`src/rtl/vga_sync_gen.sv`:
```
// VGA timing generator: pixel-rate divider, scan counters, zero-skew sync/blank decode.
// Optional VGA_FRAME_CNT_EN adds an 8-bit frame_count output.
module vga_sync_gen #(
    parameter int unsigned CLK_DIV  = 2,
    parameter int unsigned H_ACTIVE = 640,
    parameter int unsigned H_FP     = 16,
    parameter int unsigned H_SYNC   = 96,
    parameter int unsigned H_BP     = 48,
    parameter int unsigned V_ACTIVE = 480,
    parameter int unsigned V_FP     = 10,
    parameter int unsigned V_SYNC   = 2,
    parameter int unsigned V_BP     = 33
) (
    input  logic       clk,
    input  logic       rst,
    output logic       pix_en,
    output logic [9:0] CounterX,
    output logic [9:0] CounterY,
    output logic       hsync,
    output logic       vsync,
    output logic       display_on,
    output logic       frame_tick
`ifdef VGA_FRAME_CNT_EN
   ,output logic [7:0] frame_count
`endif
);

    localparam int unsigned CNT_W   = 10;
    localparam int unsigned H_TOTAL = H_ACTIVE + H_FP + H_SYNC + H_BP;
    localparam int unsigned V_TOTAL = V_ACTIVE + V_FP + V_SYNC + V_BP;
    localparam int unsigned DIV_W   = (CLK_DIV > 1) ? $clog2(CLK_DIV) : 1;

    localparam logic [DIV_W-1:0] DIV_LAST = DIV_W'(CLK_DIV - 1);
    localparam logic [CNT_W-1:0] H_LAST   = CNT_W'(H_TOTAL - 1);
    localparam logic [CNT_W-1:0] V_LAST   = CNT_W'(V_TOTAL - 1);
    localparam logic [CNT_W-1:0] H_VIS    = CNT_W'(H_ACTIVE);
    localparam logic [CNT_W-1:0] V_VIS    = CNT_W'(V_ACTIVE);
    localparam logic [CNT_W-1:0] HS_FIRST = CNT_W'(H_ACTIVE + H_FP);
    localparam logic [CNT_W-1:0] HS_LAST  = CNT_W'(H_ACTIVE + H_FP + H_SYNC - 1);
    localparam logic [CNT_W-1:0] VS_FIRST = CNT_W'(V_ACTIVE + V_FP);
    localparam logic [CNT_W-1:0] VS_LAST  = CNT_W'(V_ACTIVE + V_FP + V_SYNC - 1);

    logic [DIV_W-1:0] div_q, div_d;
    logic             pix_en_q, pix_en_d;
    logic [CNT_W-1:0] x_q, x_d;
    logic [CNT_W-1:0] y_q, y_d;
    logic             hsync_q, hsync_d;
    logic             vsync_q, vsync_d;
    logic             disp_q, disp_d;
    logic             tick_q, tick_d;
`ifdef VGA_FRAME_CNT_EN
    logic [7:0]       fcnt_q, fcnt_d;
`endif

    // Sync/blank flags are decoded from the next counter values so they land with the counters.
    always_comb begin
        div_d    = (div_q == DIV_LAST) ? '0 : div_q + DIV_W'(1);
        pix_en_d = (div_q == DIV_LAST);
        x_d      = x_q;
        y_d      = y_q;
        hsync_d  = hsync_q;
        vsync_d  = vsync_q;
        disp_d   = disp_q;

        if (pix_en_q) begin
            if (x_q == H_LAST) begin
                x_d = '0;
                y_d = (y_q == V_LAST) ? '0 : y_q + CNT_W'(1);
            end else begin
                x_d = x_q + CNT_W'(1);
            end
            hsync_d = !((x_d >= HS_FIRST) && (x_d <= HS_LAST));
            vsync_d = !((y_d >= VS_FIRST) && (y_d <= VS_LAST));
            disp_d  = (x_d < H_VIS) && (y_d < V_VIS);
        end

        tick_d = pix_en_q && (x_d == '0) && (y_d == V_VIS);
`ifdef VGA_FRAME_CNT_EN
        fcnt_d = tick_d ? fcnt_q + 8'd1 : fcnt_q;
`endif
    end

    always_ff @(posedge clk or posedge rst) begin
        if (rst) begin
            div_q    <= '0;
            pix_en_q <= 1'b0;
            x_q      <= '0;
            y_q      <= '0;
            hsync_q  <= 1'b1;
            vsync_q  <= 1'b1;
            disp_q   <= 1'b0;
            tick_q   <= 1'b0;
`ifdef VGA_FRAME_CNT_EN
            fcnt_q   <= '0;
`endif
        end else begin
            div_q    <= div_d;
            pix_en_q <= pix_en_d;
            x_q      <= x_d;
            y_q      <= y_d;
            hsync_q  <= hsync_d;
            vsync_q  <= vsync_d;
            disp_q   <= disp_d;
            tick_q   <= tick_d;
`ifdef VGA_FRAME_CNT_EN
            fcnt_q   <= fcnt_d;
`endif
        end
    end

    assign pix_en     = pix_en_q;
    assign CounterX   = x_q;
    assign CounterY   = y_q;
    assign hsync      = hsync_q;
    assign vsync      = vsync_q;
    assign display_on = disp_q;
    assign frame_tick = tick_q;
`ifdef VGA_FRAME_CNT_EN
    assign frame_count = fcnt_q;
`endif

endmodule
```
`config.mk`:
```
export PLATFORM = asap7
export DESIGN_NAME = vga_sync_gen
export DESIGN_NICKNAME = d
export VERILOG_FILES = /design/src/rtl/vga_sync_gen.sv
export SDC_FILE = /design/constraint.sdc
export NUM_CORES = 1
export LEC_CHECK = 0
export BUFFER_PORTS_ARGS = -buffer_cell BUFx2_ASAP7_75t_R
export CAP_MARGIN = 20
export CORE_MARGIN = 1
export CORE_UTILIZATION = 45
export CORNER = TC
export DETAILED_ROUTE_END_ITERATION = 10
export PLACE_DENSITY = 0.69
export SLEW_MARGIN = 20
export SYNTH_ARGS = -nofsm -noshare
export SYNTH_HDL_FRONTEND = slang
export SYNTH_SLANG_ARGS = --single-unit
export TNS_END_PERCENT = 20
```
`constraint.sdc`:
```
# times in ps, capacitances in fF
create_clock -name clk -period 400 [get_ports clk]
set_clock_uncertainty 15 [all_clocks]
set_input_delay 100 -clock clk [delete_from_list [all_inputs] [get_ports clk]]
set_output_delay 100 -clock clk [all_outputs]
set_load 5 [all_outputs]
```
==> results.tsv, run 1 <==
metric	value	unit
relSlewSlack	66.36	%
cpPeakStageDelay	81	ps
clock_latency	52	ps
rows	26	
tightest_slew	107.7	ps
ys_top_cells_by_area	DFFASRHQNx1 (42%), XNOR2x2 (8.9%), INVx1 (6.0%)	
ant_nets	0	
rsz0062_at_grt	false	
ios	27	
port_buffers	26	
grt_usage	7.017	%
crit_slowest_cell	DFFASRHQNx1	
cts-resized-gates	0	
nFillCells	304	
powerDensity	2880	nW/µm²
grt-ovfl-total	0	
finalNetCount	237	
grt_pass1_vias	1648	
drive_gt1_share	33.33	%
post-route-min-period	390.2	ps
place_congestion	0.5356	
clockRootBuffer	BUFx2	
yosysTopAreaCell	DFFASRHQNx1	
place_area	28.46	µm²
drt_pass1_iterations	3	
path_max_fanout	9	
crit_buf_inv	1	
vias	1750	
die_w	9.206	µm
drt_wl_total	473	µm
vdd_ir_drop_max	0.001099	V
critPathKind	flip-flop to flip-flop	
syn_area_per_cell	0.1351	µm²
synth.most_common_cell	INVx1	
arrival	409	ps
die_height	9.206	µm
core_area	50.04	µm²
critPathCaptureType	flip-flop	
place_ws	20.54	ps
cts_buffers	3	
ctsHoldBuffers	0	
yosysWarnings	1	
final_util	57.46	%
critPathTopFamily	simple AND/OR/NAND/NOR gates	
cts_sinks	26	
grt_max_degree	17	
post-route-cell-area	28.75	µm²
grt_pass1_wl	767	µm
drc_errors	0	
required	418	ps
outcome	finished, final reports clean	
ys_ff_latch	26	
drt_iter0_drc	49	
finalSetupTns	0	ps
synth_top_area_share	42.17	%
async_reset_ff_share	100.0	%
ys_types	28	
synthToLayoutAreaGrowth	23.02	%
hp-class	flip-flop to flip-flop	
cap_violations	0	
dp_hpwl	388.3	µm
synth_common_cells	INVx1 (32), DFFASRHQNx1 (26), OR3x1 (13), XNOR2x2 (13), OR2x2 (10)	
startpoint_type	flip-flop	
path_cells	OR5x1 -> BUFx3 -> OR5x1 -> XNOR2x2 -> AND4x1 -> AND4x1 -> AND5x1	
finalMaxSlewViolations	0	
cts_tree	done	
ys_seq_area_share	42.17	%
synth-main-ff-cell	DFFASRHQNx1	
reg2reg_slack	10	ps
path_clk_slew	46	ps
cts_setup_buffers	0	
die-area	84.75	µm²
synth_area	23.37	µm²
finalHoldViolations	0	
timing.final.crit_share	97.54	%
start_util	46.71	%
max_freq	2563	MHz
antenna_cells	0	
clk_path_buf_depth	2	
setup_viol	0	
p_leak	24.89	nW
htree_num_levels	1	
synthCells	173	
post-route-worst-setup-slack	9.836	ps
wire_per_inst	1.654	µm
vias_per_cell	6.119	
[state kept, by name, summed over array words and instances, names as in the netlist]
| signal | cells |
|---|---|
| display_on | 1 |
| frame_tick | 1 |
| div_q | 1 |
| CounterX | 10 |
| hsync | 1 |
| vsync | 1 |
| CounterY | 10 |
| pix_en | 1 |
[through the flow]
step	hold WS (ps)	power, mW	instances
2_1_floorplan	29.48	0.05145	198
3_3_place_gp	31.04	0.05217	282
3_5_place_dp	31.68	0.05220	282
4_1_cts	30.72	0.08372	286
5_1_grt	32.49	0.08611	286
6_report	30.34	0.08279	286
[final cells by class]
type                       count  area (µm²)  area share, %
clock buffer                   3      0.2187         0.7606
clock inverter                 1     0.07290         0.2535
inverter                      35       1.589          5.527
multi-input combinational    105       11.42          39.71
sequential                    26       9.856          34.28
tap                           52       1.516          5.274
tie                           26       1.137          3.955
timing repair buffer          38       2.945          10.24
[final timing paths]
kind / from / end / cells past startpoint
max: CounterX[1] / frame_tick / 7
min: div_q / div_q / 0
max reg2reg: CounterX[1] / frame_tick / 7
min reg2reg: div_q / div_q / 0
max in group asynchronous: rst / CounterX[7] / 3
min in group asynchronous: rst / CounterY[9] / 2
[report_power, final]
part | total [mW] | leakage (nW) | switching (mW) | internal [mW]
logic | 0.00372 | 20.5 | 0.00336 | 0.000346
clock network | 0.0325 | 0.281 | 0.0236 | 0.00890
registers | 0.0466 | 4.07 | 0 | 0.0466
[placed cells by master, fill, tap and decap left out]
cell type | netlist | routed
AND4x1 | 5 | 5
DFFASRHQNx1 | 26 | 26
AO32x1 | 2 | 2
OA21x2 | 3 | 3
INVx3 | 1 | 2
XOR2x2 | 1 | 1
XNOR2x1 | 1 | 1
INVx2 | 2 | 2
AND3x1 | 3 | 3
NAND2x1 | 3 | 3
OR5x1 | 4 | 4
XNOR2x2 | 13 | 13
BUFx3 | 2 | 12
AOI22x1 | 2 | 2
AO221x1 | 1 | 1
NOR2x1 | 8 | 8
OAI21x1 | 2 | 2
OR3x1 | 13 | 13
OR2x2 | 10 | 10
AOI21x1 | 9 | 9
AND2x2 | 6 | 6
NAND3x1 | 1 | 1
TIEHIx1 | 1 | 26
AO21x1 | 6 | 6
BUFx2 | 4 | 29
INVx1 | 32 | 32
OR4x1 | 6 | 6
AND5x1 | 6 | 6
[layer usage]
layer / GRT usage [%] / wire, µm / up-vias
M1: - / - / 672
M7: 0 / 0 / -
M4: 1.522 / 30 / 23
M5: 2.335 / 15 / 0
M3: 14.75 / 245 / 87
M6: 0 / 0 / 0
M2: 15.37 / 181 / 968
[cells by family after synthesis]
logic type	share of synthesized area (%)
AO/OA/AOI/OAI	11.92
XOR/XNOR	10.36
flip-flops	42.17
AND/OR/NAND/NOR	26.58
buffers and inverters	8.796
other	0.1871
No activity file was read; power rests on OpenSTA's default activity.
==> run 2: changes to the inputs <==
- ABC_AREA: default -> 1
- PLACE_DENSITY: 0.69 -> 0.68
==> results.tsv, run 2 <==
metric	value	unit	change
outcome	finished, final reports clean		
critPathTopFamily	buffers and inverters		
synthCells	242		+40%
clock_latency	50	ps	-2 ps
vdd_ir_drop_max	0.001066	V	-3.0%
finalNetCount	295		+24%
tightest_slew	121.2	ps	+13.50 ps
crit_buf_inv	3		+2
place_area	35.49	µm²	+25%
cap_violations	0		unchanged
htree_num_levels	1		unchanged
die_height	10.33	µm	+12%
final_cell_mix	NOR2x1 (34), INVx1 (31), NAND2x1 (29), BUFx2 (29)		
grt-ovfl-total	0		unchanged
r2r_end	hsync		
reg2regPathDepth	11		+4
synthToLayoutAreaGrowth	14.44	%	
vias_per_cell	5.823		-4.8%
finalSetupTns	0	ps	unchanged
grt_max_degree	17		unchanged
synth_common_cells	NOR2x1 (34), INVx1 (31), NAND2x1 (29)		
synth-main-ff-cell	DFFASRHQNx1		
antenna_cells	0		unchanged
cts-resized-gates	0		unchanged
crit_path_end	pix_en		
die_w	10.33	µm	+12%
drt_pass1_iterations	2		-1
hp-class	flip-flop to flip-flop		
rsz0062_at_grt	false		
synth_area	31.20	µm²	+33%
min_from	div_q		
path_clk_slew	41	ps	-5 ps
ys_ff_latch	26		unchanged
post-route-worst-setup-slack	23.73	ps	+13.90 ps
drc_errors	0		unchanged
post-route-cell-area	35.71	µm²	+24%
startpoint_type	flip-flop		
required	285	ps	-133 ps
timing.final.crit_share	94.07	%	-3.5 points
dp_hpwl	439.7	µm	+13%
cts_tree	done		
cts_setup_buffers	0		unchanged
max_freq	2658	MHz	+3.7%
clk_path_buf_depth	2		unchanged
finalMaxSlewViolations	0		unchanged
yosysWarnings	1		unchanged
ys_seq_area_share	31.59	%	-11 points
rows	30		+15%
vias	2044		+17%
final_util	53.36	%	-4.1 points
async_reset_ff_share	100.0	%	unchanged
ctsHoldBuffers	0		unchanged
powerDensity	2246	nW/µm²	-22%
path_max_fanout	16		+7
crit_cells	3		-4
synth_top_area_share	31.59	%	-11 points
drt_wl_total	531	µm	+12%
wire_per_inst	1.513	µm	-8.5%
finalHoldViolations	0		unchanged
p_leak	29.80	nW	+20%
start_util	46.62	%	-0.085 points
clockRootBuffer	BUFx2		
ys_top_cells_by_area	DFFASRHQNx1 (32%), NOR2x1 (9.5%), AOI21x1 (9.0%)		
crit_start	pix_en		
grt_usage	6.278	%	-0.74 points
crit_slowest_cell	DFFASRHQNx1		
grt_pass1_vias	1886		+14%
critPathCaptureType	output port		
place_ws	47.21	ps	+26.67 ps
ios	27		unchanged
reg2reg_from	CounterX[0]		
layout_commonest_cell	NOR2x1		
syn_area_per_cell	0.1289	µm²	-4.6%
port_buffers	26		unchanged
path_cells	INVx2 -> BUFx3 -> BUFx2		
ant_nets	0		unchanged
setup_viol	0		unchanged
cts_buffers	3		unchanged
cts_sinks	26		unchanged
place_congestion	0.5607		+4.7%
core_area	66.92	µm²	+34%
drive_gt1_share	28.87	%	-4.5 points
grt_pass1_wl	877	µm	+14%
synth.most_common_cell	NOR2x1		
ys_types	29		+3.6%
critPathKind	flip-flop to output port		
relSlewSlack	62.14	%	-4.2 points
die-area	106.6	µm²	+26%
reg2reg_slack	42	ps	+32 ps
cpPeakStageDelay	100	ps	+19 ps
yosysTopAreaCell	DFFASRHQNx1		
drt_iter0_drc	20		-59%
post-route-min-period	376.3	ps	-13.90 ps
arrival	261	ps	-147 ps
==> run 2: changes by cell type in the layout (fill, tap and decap cells not counted), moves of 9 or more <==
cell	before	now
AOI21x1	9	24
NAND2x1	3	29
NOR2x1	8	34
OAI21x1	2	16
OR3x1	13	1
XNOR2x2	13	0
XOR2x2	1	10
==> run 2: cell families after synthesis <==
family	Yosys count	share of synthesized area [%]
and+or+nand+nor	112	37.62
buffers and inverters	48	8.645
AOI/OAI and AO/OA	45	16.87
DFF	26	31.59
xor gates and xnor gates	10	5.140
other	1	0.1402
==> run 2: worst min path at each step <==
stage	to	cells past startpoint
global route	div_q	0
floorplan	div_q	0
finish	div_q	0
global placement	div_q	0
CTS	div_q	0
detailed placement	div_q	0
==> run 2: metrics by stage <==
stage | power, mW | cells | hold slack (ps)
floorplan | 0.05146 | 267 | 29.48
global placement | 0.05240 | 348 | 31.00
detailed placement | 0.05242 | 348 | 31.40
CTS | 0.08193 | 351 | 30.28
global route | 0.08349 | 351 | 31.13
finish | 0.08021 | 351 | 29.54
==> run 2: area by class of cell <==
cell class | count | area (µm²)
tie | 26 | 1.137
clock buffer | 3 | 0.2187
tap | 60 | 1.750
multi-input combinational | 167 | 18.60
fill | 381 | 31.22
sequential | 26 | 9.856
inverter | 37 | 1.720
timing repair buffer | 32 | 2.420
==> run 2: where the power goes <==
group / leakage, nW / switching [mW] / total [mW] / internal [mW]
registers: 4.07 / 0 / 0.0466 / 0.0466
clock network: 0.205 / 0.0217 / 0.0296 / 0.00789
logic: 25.5 / 0.00340 / 0.00396 / 0.000531
==> run 2: per-layer routing <==
metal / wire, µm / GRT usage (%)
M4: 34 / 1.647
M3: 256 / 12.05
M7: 0 / 0
M2: 227 / 14.94
M6: 0 / 0
M5: 13 / 1.908
==> run 3: changes to the inputs <==
- BUFFER_PORTS_ARGS: -buffer_cell BUFx2_ASAP7_75t_R -> -buffer_cell BUFx4_ASAP7_75t_R
==> results.tsv, run 3 (synthesized netlist as in run 2, its figures left out) <==
metric	value	unit	change
vias	2058		+0.68%
final_util	54.88	%	+1.5 points
whs_endpoint	div_q		
required	419	ps	+134 ps
outcome	finished, final reports clean		
htree_num_levels	1		unchanged
die-area	106.6	µm²	unchanged
drt_iter0_drc	17		-15%
grt_max_degree	20		+3
crit_slowest_cell	DFFASRHQNx1		
cts-resized-gates	0		unchanged
path_max_fanout	5		-11
critPathKind	flip-flop to flip-flop		
ant_nets	0		unchanged
drc_errors	0		unchanged
ctsHoldBuffers	0		unchanged
grt_usage	6.557	%	+0.28 points
arrival	377	ps	+116 ps
final_cell_mix	NOR2x1 (34), INVx1 (31), NAND2x1 (29)		
rsz0062_at_grt	false		
core_area	66.92	µm²	unchanged
drive_gt1_share	29.35	%	+0.49 points
clk_path_buf_depth	2		unchanged
path_clk_slew	43	ps	about the same
path_cells	NOR2x2 -> NAND2x2 -> NOR2x2 -> NAND3x2 -> NOR2x2 -> NAND2x2 -> INVx3 -> NOR3x1 -> OR2x2 -> AOI21x1 -> NAND2x1		
hp-class	flip-flop to flip-flop		
reg2reg_slack	42	ps	about the same
synthToLayoutAreaGrowth	17.71	%	
reg2reg_from	CounterX[0]		
cts_setup_buffers	0		unchanged
post-route-worst-setup-slack	42.24	ps	+18.50 ps
clockRootBuffer	BUFx2		
powerDensity	2444	nW/µm²	+8.8%
layout_commonest_cell	NOR2x1		
r2r_end	hsync		
crit_path_frequent_cell	NOR2x2		
finalSetupTns	0	ps	unchanged
drt-m2-wl	222	µm	-2.2%
p_leak	32.79	nW	+10%
min_from	div_q		
antenna_cells	0		unchanged
drt_wl_total	543	µm	+2.3%
setup_viol	0		unchanged
timing.final.crit_share	89.44	%	-4.6 points
die_w	10.33	µm	unchanged
place_area	36.33	µm²	+2.4%
nFillCells	408		+7.1%
vias_per_cell	5.830		+0.11%
place_ws	47.52	ps	+0.3039 ps
dp_hpwl	443.6	µm	+0.89%
rows	30		unchanged
wl_m4	37	µm	+8.8%
drt_pass1_iterations	2		unchanged
layoutNonFillerInstCount	353		+0.57%
critPathTopFamily	simple AND/OR/NAND/NOR gates		
finalMaxSlewViolations	0		unchanged
grt_pass1_vias	1974		+4.7%
startpoint_type	flip-flop		
post-route-min-period	357.8	ps	-18.50 ps
grt_pass1_wl	915	µm	+4.3%
port_buffers	26		unchanged
finalNetCount	296		+0.34%
max_freq	2795	MHz	+5.2%
top_layer	M5		
cpPeakStageDelay	88	ps	-12 ps
hold_depth	0		unchanged
crit_buf_inv	1		-2
finalHoldViolations	0		unchanged
wl_m3	272	µm	+6.3%
ios	27		unchanged
dp_cells	349		+0.29%
cts_tree	done		
reg2regPathDepth	11		unchanged
cts_buffers	3		unchanged
wire_per_inst	1.538	µm	+1.7%
relSlewSlack	61.67	%	-0.46 points
tightest_slew	122.6	ps	+1.478 ps
place_congestion	0.5520		-1.6%
cts_sinks	26		unchanged
clock_latency	52	ps	about the same
grt-ovfl-total	0		unchanged
die_height	10.33	µm	unchanged
post-route-cell-area	36.73	µm²	+2.9%
vdd_ir_drop_max	0.001092	V	+2.5%
cap_violations	0		unchanged
critPathCaptureType	flip-flop		
start_util	46.62	%	unchanged
## run 3: cell count changes in the layout (fill, tap and decap cells not counted)
| cell | before | now |
|---|---|---|
| BUFx8 | 0 | 1 |
| BUFx4 | 0 | 26 |
| BUFx2 | 29 | 3 |
| BUFx3 | 6 | 7 |
## run 3: worst max path at each step
stage	startpoint	endpoint	slack, ps	cells past startpoint
2_1_floorplan	CounterX[0]	hsync	56	11
3_3_place_gp	CounterX[0]	display_on	53	10
3_5_place_dp	CounterX[0]	hsync	48	11
4_1_cts	CounterX[0]	hsync	45	11
5_1_grt	CounterX[0]	hsync	30	11
6_report	CounterX[0]	hsync	42	11
## run 3: worst reg2reg max path: cells and delay by family (launching register included)
kind                   cells  stage delay, ps
AOI/OAI and AO/OA          1              10
buffers and inverters      1              15
DFF                        1              88
and+or+nand+nor            9             213
## run 3: layout make-up
type	count	area, µm²	area share, %
multi-input cells	167	18.60	50.66
clock buffers	4	0.3937	1.072
tie cells	26	1.137	3.096
flip-flops and latches	26	9.856	26.84
repair buffers	33	3.266	8.892
well taps	60	1.750	4.764
inverters	37	1.720	4.684
## run 3: per-layer routing
metal  track usage [%]  up-vias
M1                   -      820
M2               15.21     1136
M3               13.45       87
M4               1.497       15
M5               1.519        0
M6                   0        0
M7                   0        -
## run 3: per-stage QoR
step	hold WS, ps	total power [mW]
after floorplan	29.48	0.05146
after detailed placement	31.68	0.05257
after global routing	32.08	0.09237
after global placement	31.03	0.05254
final	29.76	0.08977
after CTS	30.68	0.09101
## run 3: report_power, final
group | switching (mW) | leakage [nW] | internal (mW) | total, mW
registers | 0 | 4.07 | 0.0466 | 0.0466
clock network | 0.0229 | 0.443 | 0.0162 | 0.0391
logic | 0.00344 | 28.3 | 0.000628 | 0.00410
